## src/rtl/jump_pkg.sv

```systemverilog
// Shared constants and types for the jump redirect unit.
//   OP_J / OP_JAL / OP_SPECIAL : primary opcodes decoded in ID
//   FUNCT_JR                   : R-type funct code of JR
//   redirect_src_e             : which source wins the fetch redirect
//   clog2                      : elaboration-time ceil(log2)
package jump_pkg;

    localparam logic [5:0] OP_SPECIAL = 6'b000000;
    localparam logic [5:0] OP_J       = 6'b000010;
    localparam logic [5:0] OP_JAL     = 6'b000011;
    localparam logic [5:0] FUNCT_JR   = 6'b001000;

    typedef enum logic [1:0] {
        RD_NONE,
        RD_EX_JR,
        RD_ID_J,
        RD_ID_JR
    } redirect_src_e;

    function automatic int unsigned clog2(input int unsigned value);
        int unsigned r;
        r = 0;
        while ((64'd1 << r) < 64'(value)) r++;
        return r;
    endfunction

endpackage

```

## src/rtl/jump_redirect_unit_if.sv

```systemverilog
// Pipeline-side bundle of the jump redirect unit.
//   ID/EX inputs : stall, id_valid, id_instr, id_pc_plus1,
//                  ex_valid, ex_rtype, ex_funct, ex_rs_val
//   outputs      : redirect_valid, redirect_target, flush_mask,
//                  jr_mispredict, ras_count
// master = pipeline side, slave = jump_redirect_unit.
interface jump_redirect_unit_if #(
    parameter int unsigned ADDR_W       = 32,
    parameter int unsigned RAS_DEPTH    = 8,
    parameter int unsigned FLUSH_STAGES = 2
);
    import jump_pkg::*;

    localparam int unsigned CNT_W = clog2(RAS_DEPTH) + 1;

    logic                    stall;
    logic                    id_valid;
    logic [31:0]             id_instr;
    logic [ADDR_W-1:0]       id_pc_plus1;
    logic                    ex_valid;
    logic                    ex_rtype;
    logic [5:0]              ex_funct;
    logic [ADDR_W-1:0]       ex_rs_val;
    logic                    redirect_valid;
    logic [ADDR_W-1:0]       redirect_target;
    logic [FLUSH_STAGES-1:0] flush_mask;
    logic                    jr_mispredict;
    logic [CNT_W-1:0]        ras_count;

    modport master (
        output stall, id_valid, id_instr, id_pc_plus1,
               ex_valid, ex_rtype, ex_funct, ex_rs_val,
        input  redirect_valid, redirect_target, flush_mask,
               jr_mispredict, ras_count
    );

    modport slave (
        input  stall, id_valid, id_instr, id_pc_plus1,
               ex_valid, ex_rtype, ex_funct, ex_rs_val,
        output redirect_valid, redirect_target, flush_mask,
               jr_mispredict, ras_count
    );

endinterface

```

## src/rtl/jump_redirect_unit_ras_stack.sv

```systemverilog
// ras_stack: circular return-address LIFO.
//   push/push_addr : store a return address (overwrites oldest when full)
//   pop            : drop the top entry (caller guarantees count > 0)
//   top            : current top entry
//   count          : valid entries, saturates at RAS_DEPTH
module ras_stack
    import jump_pkg::*;
#(
    parameter int unsigned ADDR_W    = 32,
    parameter int unsigned RAS_DEPTH = 8
) (
    input  logic                        clk,
    input  logic                        rst,
    input  logic                        push,
    input  logic                        pop,
    input  logic [ADDR_W-1:0]           push_addr,
    output logic [ADDR_W-1:0]           top,
    output logic [clog2(RAS_DEPTH):0]   count
);
    localparam int unsigned PTR_W = clog2(RAS_DEPTH);
    localparam int unsigned CNT_W = PTR_W + 1;
    localparam logic [PTR_W-1:0] PTR_ONE = PTR_W'(1);
    localparam logic [CNT_W-1:0] CNT_ONE = CNT_W'(1);
    localparam logic [CNT_W-1:0] FULL    = CNT_W'(RAS_DEPTH);

    logic [ADDR_W-1:0] mem [RAS_DEPTH];
    logic [PTR_W-1:0]  ptr;   // next free slot; top lives at ptr-1

    // Power-of-two depth lets the pointer wrap naturally, so a push on a
    // full stack lands on the oldest entry.
    always_ff @(posedge clk or posedge rst) begin
        if (rst) begin
            ptr   <= '0;
            count <= '0;
        end else if (push) begin
            ptr <= ptr + PTR_ONE;
            if (count != FULL) count <= count + CNT_ONE;
        end else if (pop && count != '0) begin
            ptr   <= ptr - PTR_ONE;
            count <= count - CNT_ONE;
        end
    end

    always_ff @(posedge clk) begin
        if (push) mem[ptr] <= push_addr;
    end

    assign top = mem[ptr - PTR_ONE];

endmodule

```

## src/rtl/jump_redirect_unit.sv

```systemverilog
// jump_redirect_unit: decodes J/JAL/JR in ID, predicts JR from a RAS,
// verifies JR in EX and drives a registered fetch redirect.
//   clk, rst : pipeline clock, async active-high reset
//   bus      : jump_redirect_unit_if.slave (ID/EX inputs, redirect outputs)
module jump_redirect_unit
    import jump_pkg::*;
#(
    parameter int unsigned ADDR_W       = 32,
    parameter int unsigned RAS_DEPTH    = 8,
    parameter int unsigned FLUSH_STAGES = 2
) (
    input  logic                 clk,
    input  logic                 rst,
    jump_redirect_unit_if.slave  bus
);
    localparam int unsigned CNT_W = clog2(RAS_DEPTH) + 1;

    logic [5:0]              id_op;
    logic [5:0]              id_funct;
    logic                    id_is_j;
    logic                    id_is_jal;
    logic                    id_is_jr;
    logic                    id_flushed;
    logic                    id_ok;
    logic                    ex_is_jr;
    logic                    ex_mispredict;
    logic                    ras_push;
    logic                    ras_pop;
    logic [ADDR_W-1:0]       ras_top;
    logic [CNT_W-1:0]        ras_cnt;
    logic [ADDR_W-1:0]       jump_target;
    logic [FLUSH_STAGES:0]   flush_ext;
    redirect_src_e           src;

    logic                    rv_q, rv_d;
    logic [ADDR_W-1:0]       tgt_q, tgt_d;
    logic [FLUSH_STAGES-1:0] fm_q, fm_d;
    logic                    mis_q, mis_d;
    logic                    trk_valid_q;
    logic [ADDR_W-1:0]       trk_target_q;

    assign id_op     = bus.id_instr[31:26];
    assign id_funct  = bus.id_instr[5:0];
    assign id_is_j   = (id_op == OP_J);
    assign id_is_jal = (id_op == OP_JAL);
    assign id_is_jr  = (id_op == OP_SPECIAL) && (id_funct == FUNCT_JR);
    assign jump_target = ADDR_W'(bus.id_instr[25:0]);

    // Extended by one bit so the ID-flush test stays legal for FLUSH_STAGES == 1.
    assign flush_ext  = {1'b0, fm_q};
    assign id_flushed = rv_q & flush_ext[1];

    // EX verification only advances with the pipeline, so a stalled JR
    // raises its corrective redirect once.
    assign ex_is_jr = ~bus.stall & bus.ex_valid & bus.ex_rtype &
                      (bus.ex_funct == FUNCT_JR);
    assign ex_mispredict = ex_is_jr &
                           (~trk_valid_q | (trk_target_q != bus.ex_rs_val));

    assign id_ok    = ~bus.stall & bus.id_valid & ~ex_mispredict & ~id_flushed;
    assign ras_push = id_ok & id_is_jal;
    assign ras_pop  = id_ok & id_is_jr & (ras_cnt != '0);

    ras_stack #(
        .ADDR_W    (ADDR_W),
        .RAS_DEPTH (RAS_DEPTH)
    ) u_ras (
        .clk       (clk),
        .rst       (rst),
        .push      (ras_push),
        .pop       (ras_pop),
        .push_addr (bus.id_pc_plus1),
        .top       (ras_top),
        .count     (ras_cnt)
    );

    always_comb begin
        src   = RD_NONE;
        rv_d  = 1'b0;
        tgt_d = '0;
        fm_d  = '0;
        mis_d = 1'b0;
        if (ex_mispredict)                    src = RD_EX_JR;
        else if (id_ok & (id_is_j | id_is_jal)) src = RD_ID_J;
        else if (ras_pop)                     src = RD_ID_JR;
        case (src)
            RD_EX_JR: begin
                rv_d  = 1'b1;
                tgt_d = bus.ex_rs_val;
                fm_d  = '1;
                mis_d = 1'b1;
            end
            RD_ID_J: begin
                rv_d  = 1'b1;
                tgt_d = jump_target;
                fm_d  = FLUSH_STAGES'(1);
            end
            RD_ID_JR: begin
                rv_d  = 1'b1;
                tgt_d = ras_top;
                fm_d  = FLUSH_STAGES'(1);
            end
            default: ;
        endcase
    end

    always_ff @(posedge clk or posedge rst) begin
        if (rst) begin
            rv_q         <= 1'b0;
            tgt_q        <= '0;
            fm_q         <= '0;
            mis_q        <= 1'b0;
            trk_valid_q  <= 1'b0;
            trk_target_q <= '0;
        end else begin
            rv_q  <= rv_d;
            tgt_q <= tgt_d;
            fm_q  <= fm_d;
            mis_q <= mis_d;
            // ras_pop already excludes gated/flushed ID slots, so a wrong-path
            // JR is captured as an invalid prediction.
            if (!bus.stall) begin
                trk_valid_q  <= ras_pop;
                trk_target_q <= ras_pop ? ras_top : '0;
            end
        end
    end

    assign bus.redirect_valid  = rv_q;
    assign bus.redirect_target = tgt_q;
    assign bus.flush_mask      = fm_q;
    assign bus.jr_mispredict   = mis_q;
    assign bus.ras_count       = ras_cnt;

endmodule
```

## src/flat_wrapper.sv

```systemverilog
// flat-port wrapper written by rule: the top's interface ports become plain ports
module jump_redirect_unit_flat import jump_pkg::*;
#(
    parameter int unsigned ADDR_W       = 32,
    parameter int unsigned RAS_DEPTH    = 8,
    parameter int unsigned FLUSH_STAGES = 2
)
  (clk, rst, bus_stall, bus_id_valid, bus_id_instr, bus_id_pc_plus1, bus_ex_valid, bus_ex_rtype, bus_ex_funct, bus_ex_rs_val, bus_redirect_valid, bus_redirect_target, bus_flush_mask, bus_jr_mispredict, bus_ras_count);
  jump_redirect_unit_if #(.ADDR_W(ADDR_W), .RAS_DEPTH(RAS_DEPTH), .FLUSH_STAGES(FLUSH_STAGES)) bus_i ();
  input  logic clk;
  input  logic rst;
  input wire logic [$bits(bus_i.stall)-1:0] bus_stall;
  input wire logic [$bits(bus_i.id_valid)-1:0] bus_id_valid;
  input wire logic [$bits(bus_i.id_instr)-1:0] bus_id_instr;
  input wire logic [$bits(bus_i.id_pc_plus1)-1:0] bus_id_pc_plus1;
  input wire logic [$bits(bus_i.ex_valid)-1:0] bus_ex_valid;
  input wire logic [$bits(bus_i.ex_rtype)-1:0] bus_ex_rtype;
  input wire logic [$bits(bus_i.ex_funct)-1:0] bus_ex_funct;
  input wire logic [$bits(bus_i.ex_rs_val)-1:0] bus_ex_rs_val;
  output wire logic [$bits(bus_i.redirect_valid)-1:0] bus_redirect_valid;
  output wire logic [$bits(bus_i.redirect_target)-1:0] bus_redirect_target;
  output wire logic [$bits(bus_i.flush_mask)-1:0] bus_flush_mask;
  output wire logic [$bits(bus_i.jr_mispredict)-1:0] bus_jr_mispredict;
  output wire logic [$bits(bus_i.ras_count)-1:0] bus_ras_count;
  assign bus_i.stall = bus_stall;
  assign bus_i.id_valid = bus_id_valid;
  assign bus_i.id_instr = bus_id_instr;
  assign bus_i.id_pc_plus1 = bus_id_pc_plus1;
  assign bus_i.ex_valid = bus_ex_valid;
  assign bus_i.ex_rtype = bus_ex_rtype;
  assign bus_i.ex_funct = bus_ex_funct;
  assign bus_i.ex_rs_val = bus_ex_rs_val;
  assign bus_redirect_valid = bus_i.redirect_valid;
  assign bus_redirect_target = bus_i.redirect_target;
  assign bus_flush_mask = bus_i.flush_mask;
  assign bus_jr_mispredict = bus_i.jr_mispredict;
  assign bus_ras_count = bus_i.ras_count;
  jump_redirect_unit #(.ADDR_W(ADDR_W), .RAS_DEPTH(RAS_DEPTH), .FLUSH_STAGES(FLUSH_STAGES)) u_core (.clk(clk), .rst(rst), .bus(bus_i));
endmodule
```

## config.mk

```make
export PLATFORM = ihp-sg13g2
export DESIGN_NAME = jump_redirect_unit_flat
export DESIGN_NICKNAME = d
export VERILOG_FILES = /design/src/rtl/jump_pkg.sv /design/src/rtl/jump_redirect_unit_if.sv /design/src/rtl/jump_redirect_unit_ras_stack.sv /design/src/rtl/jump_redirect_unit.sv /design/src/flat_wrapper.sv
export SDC_FILE = /design/constraint.sdc
export NUM_CORES = 1
export LEC_CHECK = 0
export BUFFER_PORTS_ARGS = -buffer_cell sg13g2_buf_2
export CAP_MARGIN = 15
export CORE_MARGIN = 18
export CORE_UTILIZATION = 55
export CTS_BUF_LIST = sg13g2_buf_8
export CTS_CLUSTER_DIAMETER = 40
export DETAILED_ROUTE_END_ITERATION = 6
export GPL_TIMING_DRIVEN = 0
export PLACE_DENSITY = 0.8
export SYNTH_ARGS = -nofsm -noshare
export SYNTH_HDL_FRONTEND = slang
export SYNTH_HIERARCHICAL = 1
export SYNTH_SLANG_ARGS = --single-unit
```

## constraint.sdc

```tcl
create_clock -name clk -period 3.1 [get_ports clk]
set_clock_uncertainty 0.05 [all_clocks]
set_input_delay 0.62 -clock clk [delete_from_list [all_inputs] [get_ports clk]]
set_output_delay 0.62 -clock clk [all_outputs]
set_load 0.05 [all_outputs]
```

* Word level (Yosys, flattened, before mapping)
Memory sizes are Yosys's and may differ from the RTL's.
Index checks and enable logic that the tools add are counted.
** Word-level totals
- Register bits :: 76
- Bits in writable memories :: 256
- Input bits :: 108
- Output and inout bits :: 40
- Word-level logic and storage cells :: 64
- Memories kept :: 1
** Memory list
- u_core.u_ras.mem :: depth 8, bits a word 32, rd ports 1, clocked after memory_dff 0, write ports 1, RTL line jump_redirect_unit_ras_stack.sv:26 : logic [ADDR_W-1:0] mem [RAS_DEPTH];
** Operators by class
- Add/subtract/negate cells :: 4
- Equal/unequal tests :: 10
- Multiplexer cells :: 15
- Bitwise gates (word level) :: 18
- Reductions and logical operators :: 8
** Operators by type and width (number)
- one-hot mux 32 bit (3 select lines) :: 1
- two-way mux 32 bit :: 1
- inequality test 32 bit :: 1
- bitwise AND 1 bit :: 12
- == test 6 x 2 -> 1 bit, second input constant :: 2
- == test 6 x 4 -> 1 bit, second input constant :: 2
- two-way mux 4 bit :: 3
- zero test 6 bit :: 1
- two-way mux 2 bit :: 3
- two-way mux 3 bit :: 2
- adder 4 x 1 -> 4 bit, second input constant :: 1
- == test 2 bit, second input constant :: 2
- two-way mux 1 bit :: 4
- inequality test 4 bit, second input constant :: 1
- NOT 1 bit :: 4
- one-hot mux 2 bit (2 select lines) :: 1
- nonzero test 4 bit :: 1
- subtractor 4 x 1 -> 4 bit, second input constant :: 1
- adder 3 x 1 -> 3 bit, second input constant :: 1
- OR reduction 3 bit :: 1
- subtractor 3 x 1 -> 3 bit, second input constant :: 1
- == test 2 x 1 -> 1 bit, second input constant :: 1
- logical AND 1 bit :: 2
- inequality test 2 bit, second input constant :: 1
- other kinds (4) :: 5

* Depth between registers and ports, before layout
Gate-level depths: netlist of run 1.
- Depth after elaboration :: 16
- Depth in mapped cells :: 14
- Mapped depth without buffers :: 10

* By module
Netlist of run 1, hierarchy kept.
** Modules (own cells, without submodules)
- ras_stack :: instances 1, cells each 887, area an instance 22184.3 µm², sequential area each 12884.1 µm²
- jump_redirect_unit :: instances 1, cells each 345, area an instance 6081.8 µm², sequential area each 3282.2 µm²

* Least setup slack after synthesis of run 1
Ideal clock, no wire load.
- Path kind :: in2reg
- From :: in bus_ex_rs_val[29]
- To :: mem u_core.u_ras.mem[1][0]
- Library setup time :: 0.122 ns
- Arrival time :: 2.285 ns
- Setup slack :: 0.643 ns
- Stages on the path :: 12
- Path buffers :: 3
- Cells stage by stage :: xnor2_1 > nand4_1 > nor4_2 > nand3_1 > nand2_2 > buf_8 > and3_1 > buf_4 > nand2b_2 > nor3_2 > buf_8 > mux2_1
** On the way
- Longest elaborated chain between the ends :: 9
** Ends and longest elaborated chain
- start, declared :: RTL line flat_wrapper.sv:19 : input wire logic [$bits(bus_i.ex_rs_val)-1:0] bus_ex_rs_val;
- inequality test 32 bit :: RTL line jump_redirect_unit.sv:58 : (~trk_valid_q | (trk_target_q != bus.ex_rs_val));
- bitwise OR 1 bit :: RTL line jump_redirect_unit.sv:58
- bitwise AND 1 bit :: RTL line jump_redirect_unit.sv:57 : assign ex_mispredict = ex_is_jr &
- NOT 1 bit :: RTL line jump_redirect_unit.sv:60 : assign id_ok = ~bus.stall & bus.id_valid & ~ex_mispredict & ~id_flushed;
- bitwise AND 1 bit (2 in series) :: RTL line jump_redirect_unit.sv:60
- bitwise AND 1 bit :: RTL line jump_redirect_unit.sv:61 : assign ras_push = id_ok & id_is_jal;
- via u_core.ras_push :: RTL line jump_redirect_unit.sv:27 : logic ras_push;
- two-way mux 1 bit :: RTL line jump_redirect_unit_ras_stack.sv:45 : if (push) mem[ptr] <= push_addr;
- two-way mux 1 bit (implied by the code) :: RTL line jump_redirect_unit_ras_stack.sv:45
- end, declared :: RTL line jump_redirect_unit_ras_stack.sv:26
The timed path passes the listed nets, and every way through them passes these cells.

* Final worst setup path of run 1
- From :: in bus_ex_rs_val[14]
- To :: mem u_core.u_ras.mem[1][2]
Same word-level chain as after synthesis.

==> flow_metrics.py, run 1 <==
metrics = {
    "synth": {
        "syn_area_per_cell_sq_um": 22.9,
        "yosysSeqAreaShare_pct": 57.2,
        "synth_area_sq_mm": 0.0283,
        "yosysTopAreaCellShare_pct": 57.2,
        "yosysWarnings": 5,
        "yosys.area.top_type": "dfrbpq_1",
        "synthDistinctLibCells": 37,
        "syn_inst": 1232,
        "synth_seq_cells": 330,
        "synth_area_leaders": "dfrbpq_1, mux2_1, o21ai_1, a22oi_1, buf_1",
    },
    "timing": {
        "drv_fanout": 1,
        "timing.fmax_mhz": 337,
        "finalHoldViolCount": 0,
        "finalSetupViolations": 0,
        "slew_violations": 0,
        "worst-slew-pin-transition_ns": 0.368,
        "rsz0062_at_grt": "false",
        "fin_crit_ns": 2.97,
        "relSlewSlack_pct": 85.3,
        "layout_worst_path_cycle_share_pct": 95.7,
        "tns_ns": 0,
    },
    "worst_setup_path": {
        "rr_endpoint": "u_core/u_ras/mem[1][2]",
        "crit_type": "input pin to register",
        "reg2reg_depth": 16,
        "r2r_slack_ns": 0.29,
        "startpoint_type": "input pin",
        "end_kind": "register",
        "critPathMaxFanout": 8,
        "arrival_ns": 3.12,
        "cp.required_ns": 3.25,
        "r2r_start": "u_core/trk_target_q[14]",
    },
    "floorplanning": {
        "start_util_pct": 56.1,
        "die_h_um": 263,
        "rows": 59,
        "io_pins": 148,
        "taps": 0,
        "core-area_sq_mm": 0.0504,
        "die_w_um": 263,
        "die_area_sq_mm": 0.0690,
    },
    "cts": {
        "cts_root_buf": "buf_8",
        "clockBufferDepth": 3,
        "numCtsBuffers": 74,
        "cts_tree": "built",
        "cts_max_level": 4,
        "hold_buffers": 0,
        "clkTransAtPathRegs_ns": 0.03,
        "clock_latency_ns": 0.33,
        "clock_sinks": 330,
    },
    "status": {
        "outcome": "complete, but fails checks",
        "violations": "max-fanout violations",
    },
    "global_routing": {
        "grt_pass1_wl_um": 88900,
        "gr-total-overflow": 0,
        "grt_usage_pct": 11.2,
        "grt_pass1_vias": 11700,
        "grt_max_degree": 17,
        "antenna_found_initial": 0,
    },
    "placement": {
        "io_buffer_count": 114,
        "dp_hpwl_um": 46700,
        "gp_congestion": 0.499,
        "place_inst": 1692,
        "post_dp_cell_area_sq_mm": 0.0318,
    },
    "final_layout": {
        "stdcell_area_sq_mm": 0.0343,
        "final_nets": 1887,
        "register_area_sq_mm": 0.0162,
        "fillers": 2242,
        "syn2layout_area_growth_pct": 21.2,
        "multi_input_area_sq_mm": 0.0106,
        "instances_no_fill": 1821,
        "layout-drive-gt1-share_pct": 17.3,
        "layout_common_cells": "mux2_1, dfrbpq_1, tiehi",
        "antenna_cells": 0,
        "layout_commonest_cell": "mux2_1",
    },
    "power_and_ir_drop": {
        "p_per_area_mw_per_mm2": 282,
        "power_leakage_nw": 1240,
        "p_total_mw": 9.68,
        "peakVddDrop_uv": 2790,
    },
    "route": {
        "drtAntennaViolNets": 0,
        "wirelength_um": 59700,
        "avgViaCountPerCell": 6.09,
        "vias": 11100,
        "wl_per_cell_um": 32.8,
        "route.detailed.drc": 0,
        "drtIter0Drc": 591,
        "drtPass1Iterations": 5,
    },
    "job": {
        "maxCapViolations": 0,
    },
    "min_path": {
        "worstHoldStart": "u_core/trk_target_q[10]",
        "hold_path_class": "register to register",
        "whs_endpoint": "u_core/trk_target_q[10]",
        "holdPathStages": 2,
    },
}
-- report_power, final --
part | internal, mW | total (mW) | switching, mW
clock | 2.14 | 3.45 | 1.31
sequential | 5.82 | 5.84 | 0.0154
combinational | 0.140 | 0.396 | 0.256
total | 8.10 | 9.68 | 1.58
-- metal layers --
| metal | vias up | share of wire, % | routed length (um) | GRT usage, % |
|---|---|---|---|---|
| Metal5 | - | 0 | 0 | 0 |
| Metal4 | 0 | 4.1 | 2420 | 0.250 |
| Metal3 | 293 | 46 | 27300 | 18.2 |
| Metal2 | 5218 | 50 | 30000 | 27.3 |
| Metal1 | 5570 | - | - | - |
-- worst max-delay path by stage --
stage | start | slack (ns) | endpoint | cells past startpoint
4_1_cts | bus_ex_rs_val[12] | 0.001 | u_core/u_ras/mem[4][25] | 17
6_report | bus_ex_rs_val[14] | 0.13 | u_core/u_ras/mem[1][2] | 17
5_1_grt | bus_ex_rs_val[7] | 0.004 | u_core/u_ras/mem[1][16] | 17
2_1_floorplan | bus_ex_rs_val[29] | 0.64 | u_core/u_ras/mem[1][0] | 12
3_3_place_gp | bus_ex_rs_val[12] | 0.09 | u_core/u_ras/mem[1][17] | 13
3_5_place_dp | bus_ex_rs_val[12] | -0.68 | u_core/u_ras/mem[4][5] | 16
-- repair_timing --
action / CTS / global route
endpoints found under the setup margin: 141 / 168
gates resized for setup: 7 / 8
pin swaps: 4 / 3
setup buffers: 8 / 3
-- cell usage after synthesis --
cell and n:
or3_1 1, nor2_2 2, tiehi 1, a22oi_1 60
a21o_1 29, nand2_2 1, xor2_1 6, nand2_1 59
nand3b_1 1, buf_1 64, and2_1 3, inv_2 2
nor2_1 10, a221oi_1 30, mux2_1 344, and4_1 3
nand4_1 9, o21ai_1 96, nand2b_2 1, nor4_1 3
nor4_2 2, nand3_1 10, dfrbpq_1 330, buf_2 31
nor3_2 4, buf_8 17, mux4_1 6, nor2b_1 4
a21oi_1 7, nand2b_1 2, and3_1 4, or2_1 4
buf_4 11, nor3_1 3, xnor2_1 30, or4_1 2
inv_1 40
-- cell families (layout without fill, tap and decap cells) --
logic type | after synthesis | in the layout | synth area share, %
AOI/OAI and AO/OA | 222 | 222 | 8.45
xor gates and xnor gates | 36 | 36 | 1.85
buffers and inverters | 165 | 499 | 5.44
DFF | 330 | 330 | 57.2
muxes | 350 | 350 | 22.9
other | 1 | 256 | 0.0257
and+or+nand+nor | 128 | 128 | 4.15
-- critical path: stages --
cell      delay [ns]
buf_2           0.07
xnor2_1         0.14
nand4_1         0.18
nor4_2          0.20
nand3_1         0.19
nand2_2         0.13
buf_8           0.10
buf_2           0.14
and3_1          0.18
buf_4           0.11
buf_2           0.14
nand2b_2        0.12
nor3_2          0.12
buf_1           0.17
buf_8           0.12
buf_2           0.19
mux2_1          0.21
-- registers in the layout, summed over array words and instances, names as in the netlist --
register	count
u_core/trk_valid_q	1
u_core/bus.flush_mask	2
u_core/u_ras/ptr	3
u_core/bus.redirect_target	32
u_core/u_ras/mem	256
u_core/u_ras/count	4
u_core/trk_target_q	32
-- metrics by stage --
step	util (%)	hold slack [ns]	setup slack (ns)
after detailed placement	63.1	0.236	-0.676
after global routing	68.0	0.257	0.00403
final	68.0	0.239	0.134
after CTS	67.9	0.243	0.00109
after global placement	61.8	0.233	0.0867
after floorplan	-	0.222	0.643
-- layout make-up --
type | count | share of cell area (%)
inverter | 42 | 0.678
buffer | 123 | 3.81
tie | 256 | 5.42
timing repair buffer | 216 | 5.33
sequential | 330 | 47.2
clock inverter | 30 | 0.720
multi-input combinational | 736 | 30.8
clock buffer | 88 | 6.06
Power figures use the tool's default switching activity.
==> run 2: changes to the inputs <==
--- a/config.mk
+++ b/config.mk
@@ -16,5 +16,4 @@
 export PLACE_DENSITY = 0.8
 export SYNTH_ARGS = -nofsm -noshare
 export SYNTH_HDL_FRONTEND = slang
-export SYNTH_HIERARCHICAL = 1
 export SYNTH_SLANG_ARGS = --single-unit
==> run 2 against run 1 <==
The flow still finishes with violations (max-fanout violations). Synthesized cell count is 8.4% lower. Flip-flop and latch count is the same. Worst setup slack better by 0.56 ns. Wire length is 4.5% lower. Register-to-register slack improved by 0.40 ns. Clock power about the same. Design area decreased by 0.25%. Clock-buffer cell count unchanged. Hold slack better by 0.012 ns. Die area up 0.55%. Combinational power rose by 28%. Critical path type is now register to register.
==> flow_metrics.py, run 2 <==
metrics = {
    "worst_setup_path": {
        "crit_type": "register to register",
        "reg2reg_depth": 10,
        "r2r_start": "u_core.u_ras.ptr[1]",
        "crit_chain": "buf_2 -> buf_2 -> buf_1 -> buf_2 -> buf_1 -> mux4_1 -> nand2_1 -> a21oi_1 -> a21o_1 -> mux2_1",
        "end_kind": "register",
        "critPathLaunch": "u_core.u_ras.ptr[1]",
        "cp.required_ns": 3.27,
        "r2r_slack_ns": 0.69,
        "arrival_ns": 2.57,
        "startpoint_type": "register",
        "rr_endpoint": "u_core.bus.redirect_target[18]",
        "cpMostUsedCell": "buf_2",
        "slowest_delay_ns": 0.39,
        "slowest_stage": "buf_1",
        "critPathMaxFanout": 8,
    },
    "power_and_ir_drop": {
        "p_per_area_mw_per_mm2": 286,
        "power_frac_comb_pct": 5.2,
        "internal-power_mw": 8.20,
        "p_sw_mw": 1.58,
        "peakVddDrop_uv": 4290,
        "p_sw_share_pct": 16.2,
        "sequentialPowerShare_pct": 59.7,
        "p_total_mw": 9.79,
        "power_leakage_nw": 1270,
        "clkPwrFrac_pct": 35.2,
    },
    "floorplanning": {
        "start_util_pct": 56.2,
        "io_pins": 148,
        "taps": 0,
        "core-area_sq_mm": 0.0506,
        "die_w_um": 263,
        "die_area_sq_mm": 0.0694,
        "die_h_um": 263,
        "rows": 59,
    },
    "cts": {
        "clock_sinks": 330,
        "cts_tree": "built",
        "cts.repair.resized": 0,
        "postCtsSetupBuffers": 0,
        "cts_root_buf": "buf_8",
        "clkTransAtPathRegs_ns": 0.03,
        "cts_max_level": 4,
        "hold_buffers": 0,
        "clockBufferDepth": 3,
        "clock_latency_ns": 0.33,
        "numCtsBuffers": 77,
    },
    "global_routing": {
        "grt_pass1_vias": 10900,
        "antenna_found_initial": 0,
        "grt_usage_pct": 10.7,
        "grt_max_degree": 17,
        "grt_pass1_wl_um": 84400,
        "gr-total-overflow": 0,
    },
    "min_path": {
        "hold_path_class": "register to register",
        "worstHoldStart": "u_core.trk_valid_q",
        "holdPathStages": 2,
        "whs_endpoint": "u_core.trk_valid_q",
    },
    "timing": {
        "slew_violations": 0,
        "timing.fmax_mhz": 415,
        "finalSetupViolations": 0,
        "rsz0062_at_grt": "false",
        "fin_crit_ns": 2.41,
        "relSlewSlack_pct": 76.5,
        "worst-slew-pin-transition_ns": 0.588,
        "finalHoldViolCount": 0,
        "drv_fanout": 1,
        "tns_ns": 0,
        "layout_worst_path_cycle_share_pct": 77.7,
    },
    "placement": {
        "gp_congestion": 0.462,
        "dp_hpwl_um": 44200,
        "io_buffer_count": 112,
        "place_inst": 1572,
    },
    "route": {
        "wirelength_um": 57000,
        "wl_per_cell_um": 33.7,
        "avgViaCountPerCell": 6.03,
        "vias": 10200,
        "route.detailed.drc": 0,
        "drtAntennaViolNets": 0,
        "drtIter0Drc": 583,
        "drtPass1Iterations": 5,
    },
    "synth": {
        "synth_area_sq_mm": 0.0284,
        "yosysWarnings": 1,
        "synth_ff_type": "dfrbpq_1",
        "synthDistinctLibCells": 29,
        "synth_area_leaders": "dfrbpq_1, mux2_1, mux4_1, a21o_1, buf_8",
        "yosys.area.top_type": "dfrbpq_1",
        "syn_inst": 1129,
        "yosysTopAreaCellShare_pct": 56.8,
        "yosysSeqAreaShare_pct": 56.8,
        "synth.top_cells.by_count": "dfrbpq_1, mux2_1, nand2_1",
        "synth.most_common_cell": "dfrbpq_1",
        "syn_area_per_cell_sq_um": 25.2,
        "synth_seq_cells": 330,
    },
    "final_layout": {
        "instances_no_fill": 1690,
        "largest_reg_flops": 256,
        "antenna_cells": 0,
        "utilization_pct": 67.5,
        "syn2layout_area_growth_pct": 20.1,
        "largest-register": "u_core.u_ras.mem",
        "layout_commonest_cell": "dfrbpq_1",
        "final_nets": 1759,
        "layout_common_cells": "dfrbpq_1, mux2_1, tiehi",
        "layout-drive-gt1-share_pct": 16.2,
    },
    "job": {
        "maxCapViolations": 0,
    },
    "status": {
        "violations": "max-fanout violations",
        "outcome": "complete, but fails checks",
    },
}
-- run 2: changes by cell type after synthesis, moves of 25 or more --
| cell | change |
|---|---|
| inv_1 | -26 |
| mux4_1 | +58 |
| a21oi_1 | +25 |
| o21ai_1 | -62 |
| a22oi_1 | -60 |
| mux2_1 | -62 |
| a221oi_1 | -30 |
| and2_1 | +28 |
-- run 2: cells by family (layout without fill, tap and decap cells) --
family / Yosys count / count (layout) / share of synthesized area [%]
AOI/OAI and AO/OA: 119 / 119 / 4.47
DFF: 330 / 330 / 56.8
xor gates and xnor gates: 41 / 41 / 2.09
other: 1 / 256 / 0.0255
buffers and inverters: 127 / 433 / 4.96
and+or+nand+nor: 165 / 165 / 5.07
muxes: 346 / 346 / 26.6
-- run 2: power groups by stage --
stage	combinational, mW	sequential, mW	clock [mW]
finish	0.507	5.84	3.44
global route	0.540	5.84	3.62
CTS	0.499	5.84	3.44
detailed placement	0.497	5.89	0
global placement	0.469	5.90	0
floorplan	0.338	5.90	0
-- run 2: worst max-delay path: cells and delay by family, from the launching register on --
| kind | cells | cell delay, ns |
|---|---|---|
| and+or+nand+nor | 1 | 0.07 |
| DFF | 1 | 0.17 |
| buffers and inverters | 5 | 1.25 |
| muxes | 2 | 0.29 |
| AOI/OAI and AO/OA | 2 | 0.46 |
-- run 2: worst max path at each step --
stage,cells after the start,to
after floorplan,1,u_core.bus.flush_mask[0]
after global placement,2,u_core.bus.redirect_target[27]
after detailed placement,10,u_core.bus.redirect_target[13]
after CTS,10,u_core.bus.redirect_target[18]
after global routing,10,u_core.bus.redirect_target[18]
final,10,u_core.bus.redirect_target[18]
-- run 2: metal layers --
metal	routed length, um	GRT usage (%)	part of all wire (%)
Metal5	2	0	0.0035
Metal4	1480	0.106	2.6
Metal3	26100	17.7	46
Metal2	29400	26.0	52
-- run 2: through the flow --
step                hold WS [ns]  setup WS, ns  instance area [sq um]
detailed placement         0.238         0.472                  31900
floorplan                  0.217         0.934                  30300
finish                     0.251         0.693                  34200
global placement           0.230         0.427                  31300
global route               0.256         0.606                  34200
CTS                        0.246         0.740                  34200
-- run 2: area by class of cell --
| cell class | instances | area, sq um |
|---|---|---|
| inverters | 14 | 76.2 |
| clock buffers | 88 | 2080 |
| tie cells | 256 | 1860 |
| plain buffers | 113 | 1340 |
| fillers | 2166 | 16500 |
| repair buffers | 188 | 1570 |
| multi-input cells | 671 | 10900 |
| clock inverters | 30 | 238 |
| flip-flops and latches | 330 | 16200 |
==> run 3: changes to the inputs <==
--- a/config.mk
+++ b/config.mk
@@ -5,6 +5,7 @@
 export SDC_FILE = /design/constraint.sdc
 export NUM_CORES = 1
 export LEC_CHECK = 0
+export ABC_AREA = 1
 export BUFFER_PORTS_ARGS = -buffer_cell sg13g2_buf_2
 export CAP_MARGIN = 15
 export CORE_MARGIN = 18
==> constraint.sdc (replaced) <==
create_clock -name clk -period 2.3 [get_ports clk]
set_clock_uncertainty 0.05 [all_clocks]
set_input_delay 0.46 -clock clk [delete_from_list [all_inputs] [get_ports clk]]
set_output_delay 0.46 -clock clk [all_outputs]
set_load 0.05 [all_outputs]
==> run 3 against run 2 <==
The flow still finishes with violations (max-fanout violations). Sequential share of layout area fell by 3.2 points. Die area fell by 1.1%. Total power rose by 39%. Non-clock buffer count rose by 132. Combinational power rose by 110%. Worst setup slack got worse by 0.65 ns. Largest power group unchanged.
==> flow_metrics.py, run 3 <==
metrics = {
    "status": {
        "outcome": "complete, but fails checks",
        "violations": "max-fanout violations",
    },
    "floorplanning": {
        "die_area_sq_mm": 0.0686,
        "core-area_sq_mm": 0.0503,
        "die_h_um": 262,
        "taps": 0,
        "rows": 59,
        "die_w_um": 262,
        "start_util_pct": 55.8,
        "io_pins": 148,
    },
    "cts": {
        "clock_latency_ns": 0.33,
        "clock_sinks": 330,
        "cts_root_buf": "buf_8",
        "cts_tree": "built",
        "numCtsBuffers": 75,
        "clkTransAtPathRegs_ns": 0.03,
        "clockBufferDepth": 3,
        "cts_max_level": 4,
        "hold_buffers": 0,
    },
    "synth": {
        "synth_ff_type": "dfrbpq_1",
        "synth_area_sq_mm": 0.0281,
        "synth.most_common_cell": "nand2_1",
        "yosys.area.top_type": "dfrbpq_1",
        "synth_seq_cells": 330,
        "yosysWarnings": 1,
        "yosysTopAreaCellShare_pct": 57.6,
        "synth_area_leaders": "dfrbpq_1, nand2_1, o21ai_1, a22oi_1, buf_8",
        "yosysSeqAreaShare_pct": 57.6,
        "syn_area_per_cell_sq_um": 17.5,
        "synth.top_cells.by_count": "nand2_1, dfrbpq_1, o21ai_1",
        "synthDistinctLibCells": 31,
        "syn_inst": 1603,
    },
    "route": {
        "drtPass1Iterations": 5,
        "route.metal3.wl_um": 33700,
        "drtAntennaViolNets": 0,
        "avgViaCountPerCell": 6.39,
        "dr_wl_metal4_um": 9360,
        "route.detailed.drc": 0,
        "vias": 14700,
        "wl_per_cell_um": 34.3,
        "wirelength_um": 78900,
        "drtIter0Drc": 1455,
        "wl_metal2_um": 35500,
    },
    "worst_setup_path": {
        "crit_chain": "buf_2 -> xnor2_1 -> nand2_1 -> nor2_2 -> nand2_2 -> nor2_2 -> nand3_1 -> nand2_2 -> buf_2 -> nand3b_1 -> buf_4 -> nor2_2 -> buf_8 -> buf_16 -> nand2_2 -> inv_4 -> nand2_2 -> buf_8 -> buf_16 -> buf_16 -> buf_1 -> o21ai_1",
        "slowest_stage": "xnor2_1",
        "end_kind": "register",
        "cpMostUsedCell": "nand2_2",
        "startpoint_type": "input pin",
        "critPathMaxFanout": 8,
        "arrival_ns": 2.39,
        "reg2reg_depth": 21,
        "cp.required_ns": 2.43,
        "slowest_delay_ns": 0.22,
        "crit_type": "input pin to register",
    },
    "timing": {
        "relSlewSlack_pct": 84.2,
        "timing.fmax_mhz": 443,
        "worst-slew-pin-transition_ns": 0.396,
        "finalHoldViolCount": 0,
        "whs_ns": 0.239,
        "drv_fanout": 1,
        "rsz0062_at_grt": "true",
        "layout_worst_path_cycle_share_pct": 98.1,
        "fin_crit_ns": 2.26,
        "slew_violations": 0,
        "tns_ns": 0,
        "finalSetupViolations": 0,
    },
    "final_layout": {
        "syn2layout_area_growth_pct": 30.6,
        "antenna_cells": 0,
        "register_area_sq_mm": 0.0162,
        "final_nets": 2366,
        "instances_no_fill": 2300,
        "largest_reg_flops": 256,
        "layout_common_cells": "nand2_1, dfrbpq_1, tiehi",
        "fillers": 2074,
        "layout_commonest_cell": "nand2_1",
        "multi_input_area_sq_mm": 0.00943,
        "layout-drive-gt1-share_pct": 20.8,
        "largest-register": "u_core.u_ras.mem",
    },
    "global_routing": {
        "grt_pass1_wl_um": 108000,
        "antenna_found_initial": 0,
        "grtUsagemetal2_pct": 33.3,
        "grt_pass1_vias": 13700,
        "grt_busiest_layer": "Metal2",
        "grt_usage_pct": 14.0,
        "grt_max_degree": 17,
        "grt_use_metal4_pct": 2.23,
        "gr-total-overflow": 0,
        "gr-usage-metal3_pct": 22.0,
    },
    "placement": {
        "place_inst": 2118,
        "gp_congestion": 0.527,
        "dp_hpwl_um": 56700,
        "io_buffer_count": 146,
    },
    "min_path": {
        "holdPathStages": 2,
        "hold_path_class": "register to register",
    },
    "power_and_ir_drop": {
        "power_leakage_nw": 1150,
        "peakVddDrop_uv": 14800,
        "p_per_area_mw_per_mm2": 371,
    },
    "job": {
        "maxCapViolations": 0,
    },
}
## run 3: routing by layer
layer   up-vias  part of all wire (%)
Metal1     6783                     -
Metal2     6801                    45
Metal3     1075                    43
Metal4       44                    12
Metal5        -                  0.44
## run 3: layout make-up
cell class	count	area share, %
Buffer	109	6.02
Clock buffer	86	5.53
Clock inverter	33	0.673
Inverter	81	1.35
Multi-Input combinational cell	1081	25.7
Sequential cell	330	44.1
Tie cell	256	5.07
Timing Repair Buffer	324	11.6
## run 3: critical path, delay by kind of cell
kind,cells,cell delay [ns]
and+or+nand+nor,10,0.76
AOI/OAI and AO/OA,1,0.14
buffers and inverters,10,0.81
xor gates and xnor gates,1,0.22
## run 3: report_power, final
part           internal [mW]  switching (mW)
clock                   2.82            1.79
combinational          0.265           0.799
sequential              7.88          0.0379
total                   11.0            2.63
## run 3: timing repair
action                                  4_1_cts  5_1_grt
gates cloned                                  0        0
setup buffers                                36       33
endpoints found under the setup margin      283      274
pin swaps                                    21       19
gates resized for setup                     127      112
## run 3: metrics by stage
stage / utilization (%) / power, mW / area, sq um / worst slack [ns]
2_1_floorplan: - / 8.46 / 29900 / 0.294
3_3_place_gp: 62.1 / 8.88 / 31300 / -0.341
3_5_place_dp: 63.8 / 8.98 / 32100 / -1.29
4_1_cts: 70.1 / 13.5 / 35300 / 0.00598
5_1_grt: 72.9 / 13.9 / 36700 / -0.0790
6_report: 72.9 / 13.6 / 36700 / 0.0437
## run 3: cell families (layout without fill, tap and decap cells)
family | count (synthesis) | in the layout | synth area share [%]
buffers and inverters | 191 | 633 | 9.18
other | 1 | 256 | 0.0258
DFF | 330 | 330 | 57.6
xor gates and xnor gates | 15 | 15 | 0.775
AOI/OAI and AO/OA | 402 | 402 | 13.7
and+or+nand+nor | 664 | 664 | 18.8
## run 3: worst paths after layout
path                       slack [ns]               startpoint                            end
setup / recovery                 0.04        bus_ex_rs_val[12]         u_core.u_ras.mem[6][1]
hold / removal                   0.24   u_core.u_ras.mem[5][8]         u_core.u_ras.mem[5][8]
setup reg to reg                 0.06  u_core.trk_target_q[12]         u_core.u_ras.mem[6][1]
hold reg to reg                  0.24   u_core.u_ras.mem[5][8]         u_core.u_ras.mem[5][8]
max in group asynchronous        1.12                      rst       u_core.bus.flush_mask[1]
min in group asynchronous        0.51                      rst  u_core.bus.redirect_target[5]
